`src/rtl/uart_rx.sv`:
```
// rtl/uart_rx.sv - 8N1 UART receiver with mid-bit sampling and one-cycle strobes
module uart_rx #(
    parameter int CLKS_PER_BIT = 105,
    parameter int HALF_BIT     = CLKS_PER_BIT / 2
) (
    input  logic       clk,
    input  logic       rst,
    input  logic       rx,
    output logic [7:0] data,
    output logic       data_valid,
    output logic       framing_error,
    output logic       busy
);

    localparam logic [1:0] ST_IDLE  = 2'd0;
    localparam logic [1:0] ST_START = 2'd1;
    localparam logic [1:0] ST_DATA  = 2'd2;
    localparam logic [1:0] ST_STOP  = 2'd3;

    localparam logic [15:0] BIT_LAST  = 16'(CLKS_PER_BIT - 1);
    localparam logic [15:0] HALF_LAST = 16'(HALF_BIT - 1);

    logic       rx_meta;
    logic       rx_s;
    logic       rx_s_d;
    logic [1:0] state;
    logic [15:0] counter;
    logic [2:0] bit_idx;
    logic [7:0] shift_reg;

    // Two-flop synchroniser plus a delayed copy for falling-edge detection
    always_ff @(posedge clk) begin
        if (rst) begin
            rx_meta <= 1'b1;
            rx_s    <= 1'b1;
            rx_s_d  <= 1'b1;
        end else begin
            rx_meta <= rx;
            rx_s    <= rx_meta;
            rx_s_d  <= rx_s;
        end
    end

    // Frame state machine: start validation, data shifting, stop check
    always_ff @(posedge clk) begin
        if (rst) begin
            state         <= ST_IDLE;
            counter       <= 16'd0;
            bit_idx       <= 3'd0;
            shift_reg     <= 8'd0;
            data          <= 8'd0;
            data_valid    <= 1'b0;
            framing_error <= 1'b0;
        end else begin
            data_valid    <= 1'b0;
            framing_error <= 1'b0;
            case (state)
                ST_IDLE: begin
                    counter <= 16'd0;
                    // Only a high-to-low transition starts a frame; a stuck-low line does not
                    if (rx_s_d && !rx_s) begin
                        state <= ST_START;
                    end
                end
                ST_START: begin
                    if (counter == HALF_LAST) begin
                        counter <= 16'd0;
                        bit_idx <= 3'd0;
                        // Line back high at mid-start means a glitch, not a frame
                        state   <= rx_s ? ST_IDLE : ST_DATA;
                    end else begin
                        counter <= counter + 16'd1;
                    end
                end
                ST_DATA: begin
                    if (counter == BIT_LAST) begin
                        counter   <= 16'd0;
                        shift_reg <= {rx_s, shift_reg[7:1]};
                        bit_idx   <= bit_idx + 3'd1;
                        if (bit_idx == 3'd7) begin
                            state <= ST_STOP;
                        end
                    end else begin
                        counter <= counter + 16'd1;
                    end
                end
                ST_STOP: begin
                    if (counter == BIT_LAST) begin
                        counter <= 16'd0;
                        // Returning to IDLE at mid-stop lets a back-to-back start edge be seen
                        state   <= ST_IDLE;
                        if (rx_s) begin
                            data       <= shift_reg;
                            data_valid <= 1'b1;
                        end else begin
                            framing_error <= 1'b1;
                        end
                    end else begin
                        counter <= counter + 16'd1;
                    end
                end
                default: begin
                    state   <= ST_IDLE;
                    counter <= 16'd0;
                end
            endcase
        end
    end

    assign busy = (state != ST_IDLE);

endmodule
```
`config.mk`:
```
export PLATFORM = ihp-sg13g2
export DESIGN_NAME = uart_rx
export DESIGN_NICKNAME = d
export VERILOG_FILES = /design/src/rtl/uart_rx.sv
export SDC_FILE = /design/constraint.sdc
export NUM_CORES = 1
export LEC_CHECK = 0
export BUFFER_PORTS_ARGS = -buffer_cell sg13g2_buf_1
export CAP_MARGIN = 5
export CORE_MARGIN = 20
export CORE_UTILIZATION = 45
export DETAILED_ROUTE_END_ITERATION = 16
export HOLD_SLACK_MARGIN = 0.15
export PLACE_DENSITY_LB_ADDON = 0.3
export SLEW_MARGIN = 20
export SYNTH_ARGS = -nofsm -noshare
export SYNTH_HDL_FRONTEND = slang
export SYNTH_SLANG_ARGS = --single-unit
```
`constraint.sdc`:
```
create_clock -name clk -period 1.45 [get_ports clk]
set_input_delay 0.0725 -clock clk [delete_from_list [all_inputs] [get_ports clk]]
set_output_delay 0.0725 -clock clk [all_outputs]
set_load 0.02 [all_outputs]
```
; ---- After elaboration in Yosys (flattened, before gate mapping)
; Index checks and enable logic that the tools add are counted.
[totals]
reg_bits = 42
[op_classes]
n_addsub = 2
eq_ne = 11
n_mux = 15
bitwise = 2
reduce_logical = 11
[ops]
columns = op, n
row1 = 16-bit case mux with 3 select lines, 1
row2 = 16-bit 2-to-1 mux, 2
row3 = "16-bit by 1-bit adder with 16-bit output, second input constant", 1
row4 = "16-bit by 6-bit equality test with 1-bit output, second input constant", 1
row5 = "16-bit by 7-bit equality test with 1-bit output, second input constant", 1
row6 = 2-bit 2-to-1 mux, 6
row7 = "2-bit != test, second input constant", 5
row8 = 2-bit case mux with 4 select lines, 1
row9 = 3-bit 2-to-1 mux, 2
row10 = 3-bit case mux with 2 select lines, 1
row11 = 3-bit AND reduction, 2
row12 = 5-bit AND reduction, 1
row13 = "2-bit equality test, second input constant", 2
row14 = 2-bit nonzero test, 2
row15 = "3-bit by 1-bit adder with 3-bit output, second input constant", 1
row16 = "3-bit equality test, second input constant", 1
row17 = 3-bit OR reduction, 1
row18 = "2-bit by 1-bit equality test with 1-bit output, second input constant", 1
row19 = 2-bit logical NOT, 1
row20 = 1-bit 2-to-1 mux, 2
row21 = 1-bit NOT, 2
row22 = 2-bit AND reduction, 1
row23 = 2-bit OR reduction, 1
row24 = 1-bit logical AND, 1
row25 = 1-bit logical NOT, 1

; ---- Depth between registers and ports, before layout
; Gate-level depths: netlist (run 1).
[logic_depth]
word_depth = 4
ltp_mapped = 7
ltp_nobuf = 5

; ---- Worst setup path after synthesis (run 1)
; Ideal clock, no wire load.
[synth_timing]
path_kind = register to register
start = reg counter[2]
end = reg counter[12]
setup_ns = 0.122
t_arrival_ns = 0.947
slack_ns = 0.381
path_stages_with_launch = 7
path_buffers = 1
synth_period_minus_slack_ns = 1.069
cell_sequence = dfrbpq_1 -> and4_1 -> and4_1 -> buf_4 -> nand4_1 -> xor2_1 -> nor2_1
[synth_via]
elab_chain_cells = 3
word_cells_on_any_way = 6
classes_between = 1 x add/sub / 2 x eq/ne / 3 x mux
[synth_rtl]
columns = element, line_no
row1 = start: declaration, 27  ; logic [15:0] counter;
row2 = start signal: assignment, 72  ; counter <= counter + 16'd1;
row3 = start signal: assignment, 84  ; counter <= counter + 16'd1;
row4 = start signal: assignment, 99  ; counter <= counter + 16'd1;
row5 = "16-bit by 1-bit adder with 16-bit output, or another cell as far along", "72, 84, 99"
row6 = "16-bit 2-to-1 mux, on equally long branches", "66, 76, 88"
row7 = 16-bit case mux with 3 select lines *, 57  ; case (state)
; Every way passes the cells marked *; elsewhere a longest branch is shown, timed or not.
; A chain may end at the register's enable or synchronous reset.

; ---- Worst setup path after layout (run 1)
[layout_timing]
start = reg counter[3]
end = reg shift_reg[5]
[layout_via]
elab_chain_cells = 2
[layout_rtl]
columns = element, line_no
row1 = 16-bit by 7-bit equality test with 1-bit output, 76  ; if (counter == BIT_LAST) begin
row2 = 2-bit AND reduction (no line), -
row3 = end signal: assignment, 78  ; shift_reg <= {rx_s, shift_reg[7:1]};
row4 = end: declaration, 29  ; logic [7:0] shift_reg;
; Every way passes these cells.

==> metrics.md, run 1 <==
| Metric | Value |
|---|---|
| Status | completed |
| R2R Setup Slk | 0.16 ns |
| Proportion of synthesized area in mux cells | 0.490% |
| Clk slew on worst S/H paths | 0.05 ns |
| Simple-Gate Fraction of Synth Area | 25.2% |
| #FFs+latches synth | 42 |
| Port Buf Inserts | 13 |
| Total CTS buffers | 9 |
| CTS tree | built |
| Hold WC Path Type | reg -> reg |
| Cts repair resizes | 0 |
| Gpl congestion | 0.498 |
| Max layer used | Metal4 |
| Number of max-fanout violations in the final report | 0 |
| DR WL Metal3 | 2490 um |
| Ys Warns | 1 |
| Crit end category | register |
| Commonest register cell after synthesis | dfrbpq_1 |
| Avg Cell Area, Syn | 17.2 um^2 |
| Crit-path max FO | 8 |
| Core area | 0.00785 mm^2 |
| Clock skew | 0.00559 ns |
| Largest net degree at the start of global routing | 9 |
| CTS root buf | buf_4 |
| Nets | 287 |
| Htree depth | 3 |
| XOR/XNOR Fraction of Synth Area | 6.27% |
| Critical Setup Path Class | reg -> reg |
| Clk Latency, worst-skew pair | 0.23 ns |
| Pwr per Cell Area | 489 mW/mm^2 |
| Number of global-route vias before repair | 1,574 |
| Measured slew at the worst slew-check pin | 0.243 ns |
| Initial antenna violation count | 0 |
| CP arrival | 1.38 ns |
| Vias per cell | 5.32 |
| Wire length on Metal4 | 18 um |
| HPWL Detailed | 3970 um |
| Max cap viols | 0 |
| Tmin final | 1.29 ns |
| Wirelength per Cell | 18.4 um |
| Max VDD drop | 3.33 mV |
| Fill count | 449 |
| Residual DRC | 0 |
| Wl on Metal2 | 2780 um |
| Die X | 131 um |
| Pre-CTS setup slack | 0.190 ns |
| Drt total wl | 5290 um |
| Sink Count | 42 |
| Final setup vio count | 0 |
| Setup crit start kind | register |
| Die area | 0.0171 mm^2 |
| DIE HEIGHT | 131 um |
| Hold Fails Final Rpt | 0 |
| # diodes | 0 |
| Largest family of logic cells by synthesized area | simple AND/OR/NAND/NOR gates |
| Max Clk Rate | 775 MHz |
| Pre-antenna DRT Iters | 4 |
| Syn Inst Count | 215 |
| TNS Setup | 0 ns |
| Clock buffer depth | 2 |
| # rows | 23 |
| Unrepaired setup endpoints after global routing | false |
| Min-Delay Path Depth | 1 |
| Grt total ovfl | 0 |
| Hold Crit Endpoint | rx_s |
| Total setup buffers inserted after CTS | 0 |
| Gr usage total | 4.59% |
| Final ANT Viol Nets | 0 |
| Seq/Total Area, Yosys | 55.5% |
| Share of layout cells above drive strength 1 | 4.51% |
| P_leak | 234 nW |
| Core Util, Final | 54.8% |
| Tap cell count | 0 |
| Synth cell types | 30 |
| Register-to-Register Path Depth | 6 |
| Fin. max-slew vios | 0 |
| Syn Std Cell Area | 0.00371 mm^2 |
| Final Cycle Share | 89.0% |
| First-pass GRT wire length | 8910 um |
| CTS Hold Bufs | 3 |
| Worst r2r src | counter[3] |
| Vias | 1,532 |
| Min-delay src | rx_meta |
| Commonest cells after routing, fill and taps aside | dfrbpq_1, tiehi, nand2_1 |
| Drt initial violations | 74 |
| Area Overhead vs Synth | 16.0% |
| Cell area after layout | 0.00430 mm^2 |
| Slew HR | 90.3% |
| WP data required | 1.54 ns |
| Compound-Gate Fraction of Synth Area | 9.11% |
| Worst Slack Setup Final | 0.160 ns |
| Initial Utilization | 47.2% |
| Placed cell areas | 0.00408 mm^2 |
| Largest register FFs | 16 |
| RR Endpoint | shift_reg[5] |
| Critical path launch point | counter[3] |
| I/O pin count | 14 |
==> layer usage <==
layer	GRT usage (%)	vias to the layer above
Metal1	-	856
Metal2	11.5	667
Metal3	7.35	9
Metal4	0	0
Metal5	0	-
==> Yosys cell counts, types with 2 or more instances <==
cell / instances / area [um^2]
nor2b_1: 4 / 36.3
and3_1: 2 / 25.4
nand2_1: 35 / 254
buf_2: 3 / 27.2
buf_4: 2 / 29.0
nor2_1: 20 / 145
buf_1: 7 / 50.8
xor2_1: 8 / 116
dfrbpq_1: 42 / 2060
and2_1: 6 / 54.4
or3_1: 2 / 25.4
nand4_1: 5 / 54.4
a21oi_1: 22 / 200
o21ai_1: 11 / 99.8
xnor2_1: 8 / 116
and4_1: 2 / 29.0
nand3_1: 6 / 54.4
or2_1: 7 / 63.5
nor3_2: 2 / 32.7
nand2b_1: 4 / 36.3
inv_1: 2 / 10.9
nor4_2: 2 / 43.5
nor3_1: 6 / 54.4
==> kinds of logic after synthesis <==
logic type	Yosys count
flip-flops	42
multiplexers	1
AO/OA/AOI/OAI	36
AND/OR/NAND/NOR	105
XOR/XNOR	16
buffers and inverters	14
other	1
==> worst max-delay path by stage <==
| stage | cells past startpoint | to | slack, ns |
|---|---|---|---|
| finish | 6 | shift_reg[5] | 0.16 |
| detailed placement | 6 | shift_reg[5] | 0.19 |
| floorplan | 6 | counter[12] | 0.38 |
| global placement | 7 | shift_reg[5] | 0.23 |
| CTS | 6 | shift_reg[5] | 0.17 |
| global route | 7 | shift_reg[4] | 0.05 |
==> where the power goes <==
part           switching [W]  internal, W
logic              0.0000266    0.0000113
registers         0.00000275      0.00156
clock network       0.000259     0.000240
==> metrics by stage <==
stage | cells | total power, W | hold WS, ns
floorplan | 256 | 0.00161 | 0.178
global placement | 270 | 0.00161 | 0.246
detailed placement | 270 | 0.00161 | 0.249
CTS | 288 | 0.00212 | 0.288
global route | 288 | 0.00216 | 0.302
finish | 288 | 0.00210 | 0.286
==> cell type report <==
cell class,instances,area [um^2],share of cell area [%]
sequential,42,2060,47.9
multi-input combinational,158,1520,35.4
tie,42,305,7.09
timing repair buffer,29,238,5.53
clock buffer,9,131,3.04
clock inverter,6,32.7,0.760
inverter,2,10.9,0.253
==> critical path: stages, from the launching register on <==
cell,delay [ns]
dfrbpq_1,0.22
nor2b_1,0.16
nand3_1,0.26
nor3_2,0.15
buf_1,0.19
nand2_1,0.09
a21oi_1,0.09
Note: power is estimated with default switching activity, not from simulation.
==> run 2, diff against run 1 <==
Settings changed: CTS_BUF_LIST set to sg13g2_buf_8.
==> metrics.md, run 2 (synthesis results as in run 1) <==
| Metric | Value |
|---|---|
| Worst r2r src | counter[3] |
| Crit end category | register |
| Number of global-route vias before repair | 1,577 |
| Initial Utilization | 47.2% |
| Total setup buffers inserted after CTS | 0 |
| Crit path largest cell delay | 0.25 ns |
| Max cap viols | 0 |
| Wl on Metal2 | 2750 um |
| Core area | 0.00785 mm^2 |
| Number of max-fanout violations in the final report | 0 |
| Initial antenna violation count | 0 |
| # diodes | 0 |
| Bufs and invs on worst path | 1 |
| Nets | 286 |
| Grt total ovfl | 0 |
| Port Buf Inserts | 13 |
| Final ANT Viol Nets | 0 |
| CP arrival | 1.31 ns |
| Residual DRC | 0 |
| P_leak | 233 nW |
| Largest net degree at the start of global routing | 9 |
| Wire length on Metal4 | 46 um |
| Critical path cell sequence | nor2b_1 > nand3_1 > nor3_2 > buf_1 > nand2_1 > a21oi_1 |
| Share of layout cells above drive strength 1 | 4.53% |
| Unrepaired setup endpoints after global routing | false |
| Pre-antenna DRT Iters | 4 |
| Clock skew | 0.00153 ns |
| Worst Slack Setup Final | 0.181 ns |
| Vias | 1,534 |
| Wirelength per Cell | 18.5 um |
| Setup crit start kind | register |
| WP data required | 1.49 ns |
| Commonest cells after routing, fill and taps aside | dfrbpq_1, tiehi, nand2_1 |
| First-pass GRT wire length | 8970 um |
| Cts repair resizes | 0 |
| HPWL Detailed | 3970 um |
| Measured slew at the worst slew-check pin | 0.242 ns |
| Tap cell count | 0 |
| Area Overhead vs Synth | 17.7% |
| Clk slew on worst S/H paths | 0.03 ns |
| Drt total wl | 5310 um |
| Clock buffer depth | 2 |
| DR WL Metal3 | 2510 um |
| Die area | 0.0171 mm^2 |
| Max VDD drop | 4.62 mV |
| Max layer used | Metal4 |
| Sink Count | 42 |
| Tmin final | 1.27 ns |
| TNS Setup | 0 ns |
| Final Cycle Share | 87.5% |
| Gr usage total | 4.65% |
| Core Util, Final | 55.6% |
| Critical path launch point | counter[3] |
| Total CTS buffers | 9 |
| Critical Setup Path Class | reg -> reg |
| # rows | 23 |
| Pwr per Cell Area | 545 mW/mm^2 |
| Slowest cell on the critical path | nand3_1 |
| Hold WC Path Type | reg -> reg |
| Hold Fails Final Rpt | 0 |
| Total power | 0.00238 W |
| Min-delay src | rx_meta |
| Die X | 131 um |
| Slew HR | 90.4% |
| CTS root buf | buf_8 |
| Largest register FFs | 16 |
| Final setup vio count | 0 |
| Drt initial violations | 73 |
| Crit-path max FO | 8 |
| Vias per cell | 5.34 |
| Status | completed |
| Crit path max-delay family | simple AND/OR/NAND/NOR gates |
| DIE HEIGHT | 131 um |
| I/O pin count | 14 |
| Clk Latency, worst-skew pair | 0.17 ns |
| Max Clk Rate | 788 MHz |
| CTS tree | built |
| Htree depth | 3 |
| Pre-CTS setup slack | 0.190 ns |
| Gpl congestion | 0.498 |
| Fin. max-slew vios | 0 |
| Fill count | 442 |
run 2: per-stage QoR:
| step | hold WS (ns) | cells | instance area [um^2] |
|---|---|---|---|
| floorplan | 0.178 | 256 | 4000 |
| global placement | 0.246 | 270 | 4080 |
| detailed placement | 0.249 | 270 | 4080 |
| CTS | 0.281 | 287 | 4360 |
| global route | 0.293 | 287 | 4360 |
| finish | 0.279 | 287 | 4360 |
run 2: layout make-up:
cell class | count | area (um^2) | share of cell area, %
clock inverters | 6 | 32.7 | 0.749
flip-flops and latches | 42 | 2060 | 47.2
inverters | 2 | 10.9 | 0.250
tie cells | 42 | 305 | 6.99
multi-input cells | 158 | 1520 | 34.9
repair buffers | 28 | 221 | 5.07
clock buffers | 9 | 212 | 4.87
run 2: what timing repair did:
action / 4_1_cts / 5_1_grt
hold buffers: 2 / 0
hold endpoints to repair: 3 / 0
setup endpoints to repair: 0 / 0
run 2: where the power goes:
group          internal (W)  switching, W
combinational    0.00000988     0.0000263
sequential          0.00157    0.00000276
clock              0.000468      0.000304
run 2: worst reg2reg max path: cells and delay by family (launching register included):
kind            cells  stage delay, ns
flops               1            0.21
buf+inv             1            0.19
compound gates      1            0.09
simple gates        4            0.65
run 2: metal layers:
| metal | up-vias | track usage [%] |
|---|---|---|
| Metal4 | 0 | 0 |
| Metal5 | - | 0 |
| Metal2 | 669 | 11.6 |
| Metal1 | 854 | - |
| Metal3 | 11 | 7.52 |
run 2: final timing paths:
path                                     end  slack (ns)  cells past startpoint
worst max register to register  shift_reg[5]        0.18                      6
worst max-delay path            shift_reg[5]        0.18                      6
worst min-delay path                    rx_s        0.28                      1
worst min register to register          rx_s        0.28                      1
==> run 3, diff against run 2 <==
Settings changed: CORE_MARGIN 20 to 22.
==> metrics.md, run 3 (synthesis results as in run 1) <==
| Metric | Value |
|---|---|
| Status | completed |
| CTS tree | built |
| Commonest cells after routing, fill and taps aside | dfrbpq_1, tiehi, nand2_1 |
| Final ANT Viol Nets | 0 |
| Hold WC Path Type | reg -> reg |
| P_leak | 230 nW |
| # diodes | 0 |
| Setup crit start kind | register |
| Die X | 135 um |
| Largest net degree at the start of global routing | 9 |
| Gr usage total | 4.31% |
| Total setup buffers inserted after CTS | 0 |
| Clock buffer depth | 2 |
| TNS Setup | 0 ns |
| Clk slew on worst S/H paths | 0.03 ns |
| Clk Latency, worst-skew pair | 0.17 ns |
| Share of layout cells above drive strength 1 | 4.86% |
| Critical Setup Path Class | reg -> reg |
| Pwr per Cell Area | 542 mW/mm^2 |
| Total CTS buffers | 9 |
| # rows | 23 |
| WP data required | 1.49 ns |
| Vias | 1,507 |
| Unrepaired setup endpoints after global routing | false |
| Residual DRC | 0 |
| Max cap viols | 0 |
| CTS root buf | buf_8 |
| Htree depth | 3 |
| Drt initial violations | 103 |
| Core area | 0.00785 mm^2 |
| Max VDD drop | 2.92 mV |
| HPWL Detailed | 3880 um |
| Wl on Metal2 | 2670 um |
| Sink Count | 42 |
| Measured slew at the worst slew-check pin | 0.241 ns |
| Tmin final | 1.24 ns |
| Initial Utilization | 47.2% |
| Clock skew | 0.00196 ns |
| Die area | 0.0182 mm^2 |
| Fin. max-slew vios | 0 |
| Wirelength per Cell | 17.8 um |
| Number of max-fanout violations in the final report | 0 |
| Final Cycle Share | 85.5% |
| Drt total wl | 5120 um |
| DR WL Metal3 | 2370 um |
| Number of global-route vias before repair | 1,578 |
| Crit end category | register |
| Core Util, Final | 55.8% |
| Max Clk Rate | 807 MHz |
| Largest register FFs | 16 |
| I/O pin count | 14 |
| First-pass GRT wire length | 8580 um |
| Initial antenna violation count | 0 |
| Grt total ovfl | 0 |
| Tap cell count | 0 |
| Hold Fails Final Rpt | 0 |
| Max layer used | Metal4 |
| Slew HR | 90.4% |
| CP arrival | 1.28 ns |
| Area Overhead vs Synth | 18.2% |
| Final setup vio count | 0 |
| Port Buf Inserts | 13 |
| Pre-antenna DRT Iters | 4 |
| Gpl congestion | 0.474 |
| Vias per cell | 5.23 |
| Nets | 287 |
| DIE HEIGHT | 135 um |
| Wire length on Metal4 | 76 um |
| Crit-path max FO | 8 |
-- run 3: through the flow --
| step | std cells | hold slack, ns | area [um^2] | setup slack (ns) | total power [W] |
|---|---|---|---|---|---|
| CTS | 288 | 0.292 | 4380 | 0.201 | 0.00240 |
| finish | 288 | 0.287 | 4380 | 0.211 | 0.00237 |
| global placement | 270 | 0.237 | 4090 | 0.231 | 0.00161 |
| detailed placement | 270 | 0.245 | 4090 | 0.214 | 0.00161 |
| global route | 288 | 0.301 | 4380 | 0.0755 | 0.00244 |
| floorplan | 256 | 0.178 | 4000 | 0.381 | 0.00161 |
-- run 3: report_power, final --
part | switching, W | internal, W
sequential | 0.00000278 | 0.00157
clock | 0.000299 | 0.000468
combinational | 0.0000256 | 0.0000113
-- run 3: routing by layer --
| metal | GRT usage (%) | up-vias |
|---|---|---|
| Metal3 | 7.00 | 13 |
| Metal4 | 0 | 0 |
| Metal1 | - | 855 |
| Metal5 | 0 | - |
| Metal2 | 10.7 | 639 |
-- run 3: worst paths after layout --
path	startpoint	to	slack, ns	cells past startpoint
setup / recovery	counter[8]	shift_reg[6]	0.21	7
hold / removal	rx_meta	rx_s	0.29	1
setup reg to reg	counter[8]	shift_reg[6]	0.21	7
hold reg to reg	rx_meta	rx_s	0.29	1
-- run 3: area by class of cell --
cell class,instances,area (um^2)
clock buffers,9,212
flip-flops and latches,42,2060
fillers,448,3470
repair buffers,29,240
multi-input cells,158,1520
inverters,2,10.9
clock inverters,6,32.7
tie cells,42,305
-- run 3: what timing repair did --
action / CTS / global route
hold endpoints to repair: 2 / 0
hold buffers: 3 / 0
resized for setup: 0 / 0
-- run 3: critical path: stages, from the launching register on --
cell and delay, ns:
dfrbpq_1 0.21, nor4_2 0.18, nand3_1 0.10, buf_1 0.16, nor3_2 0.12, buf_1 0.18, nand2_1 0.08, a21oi_1 0.08
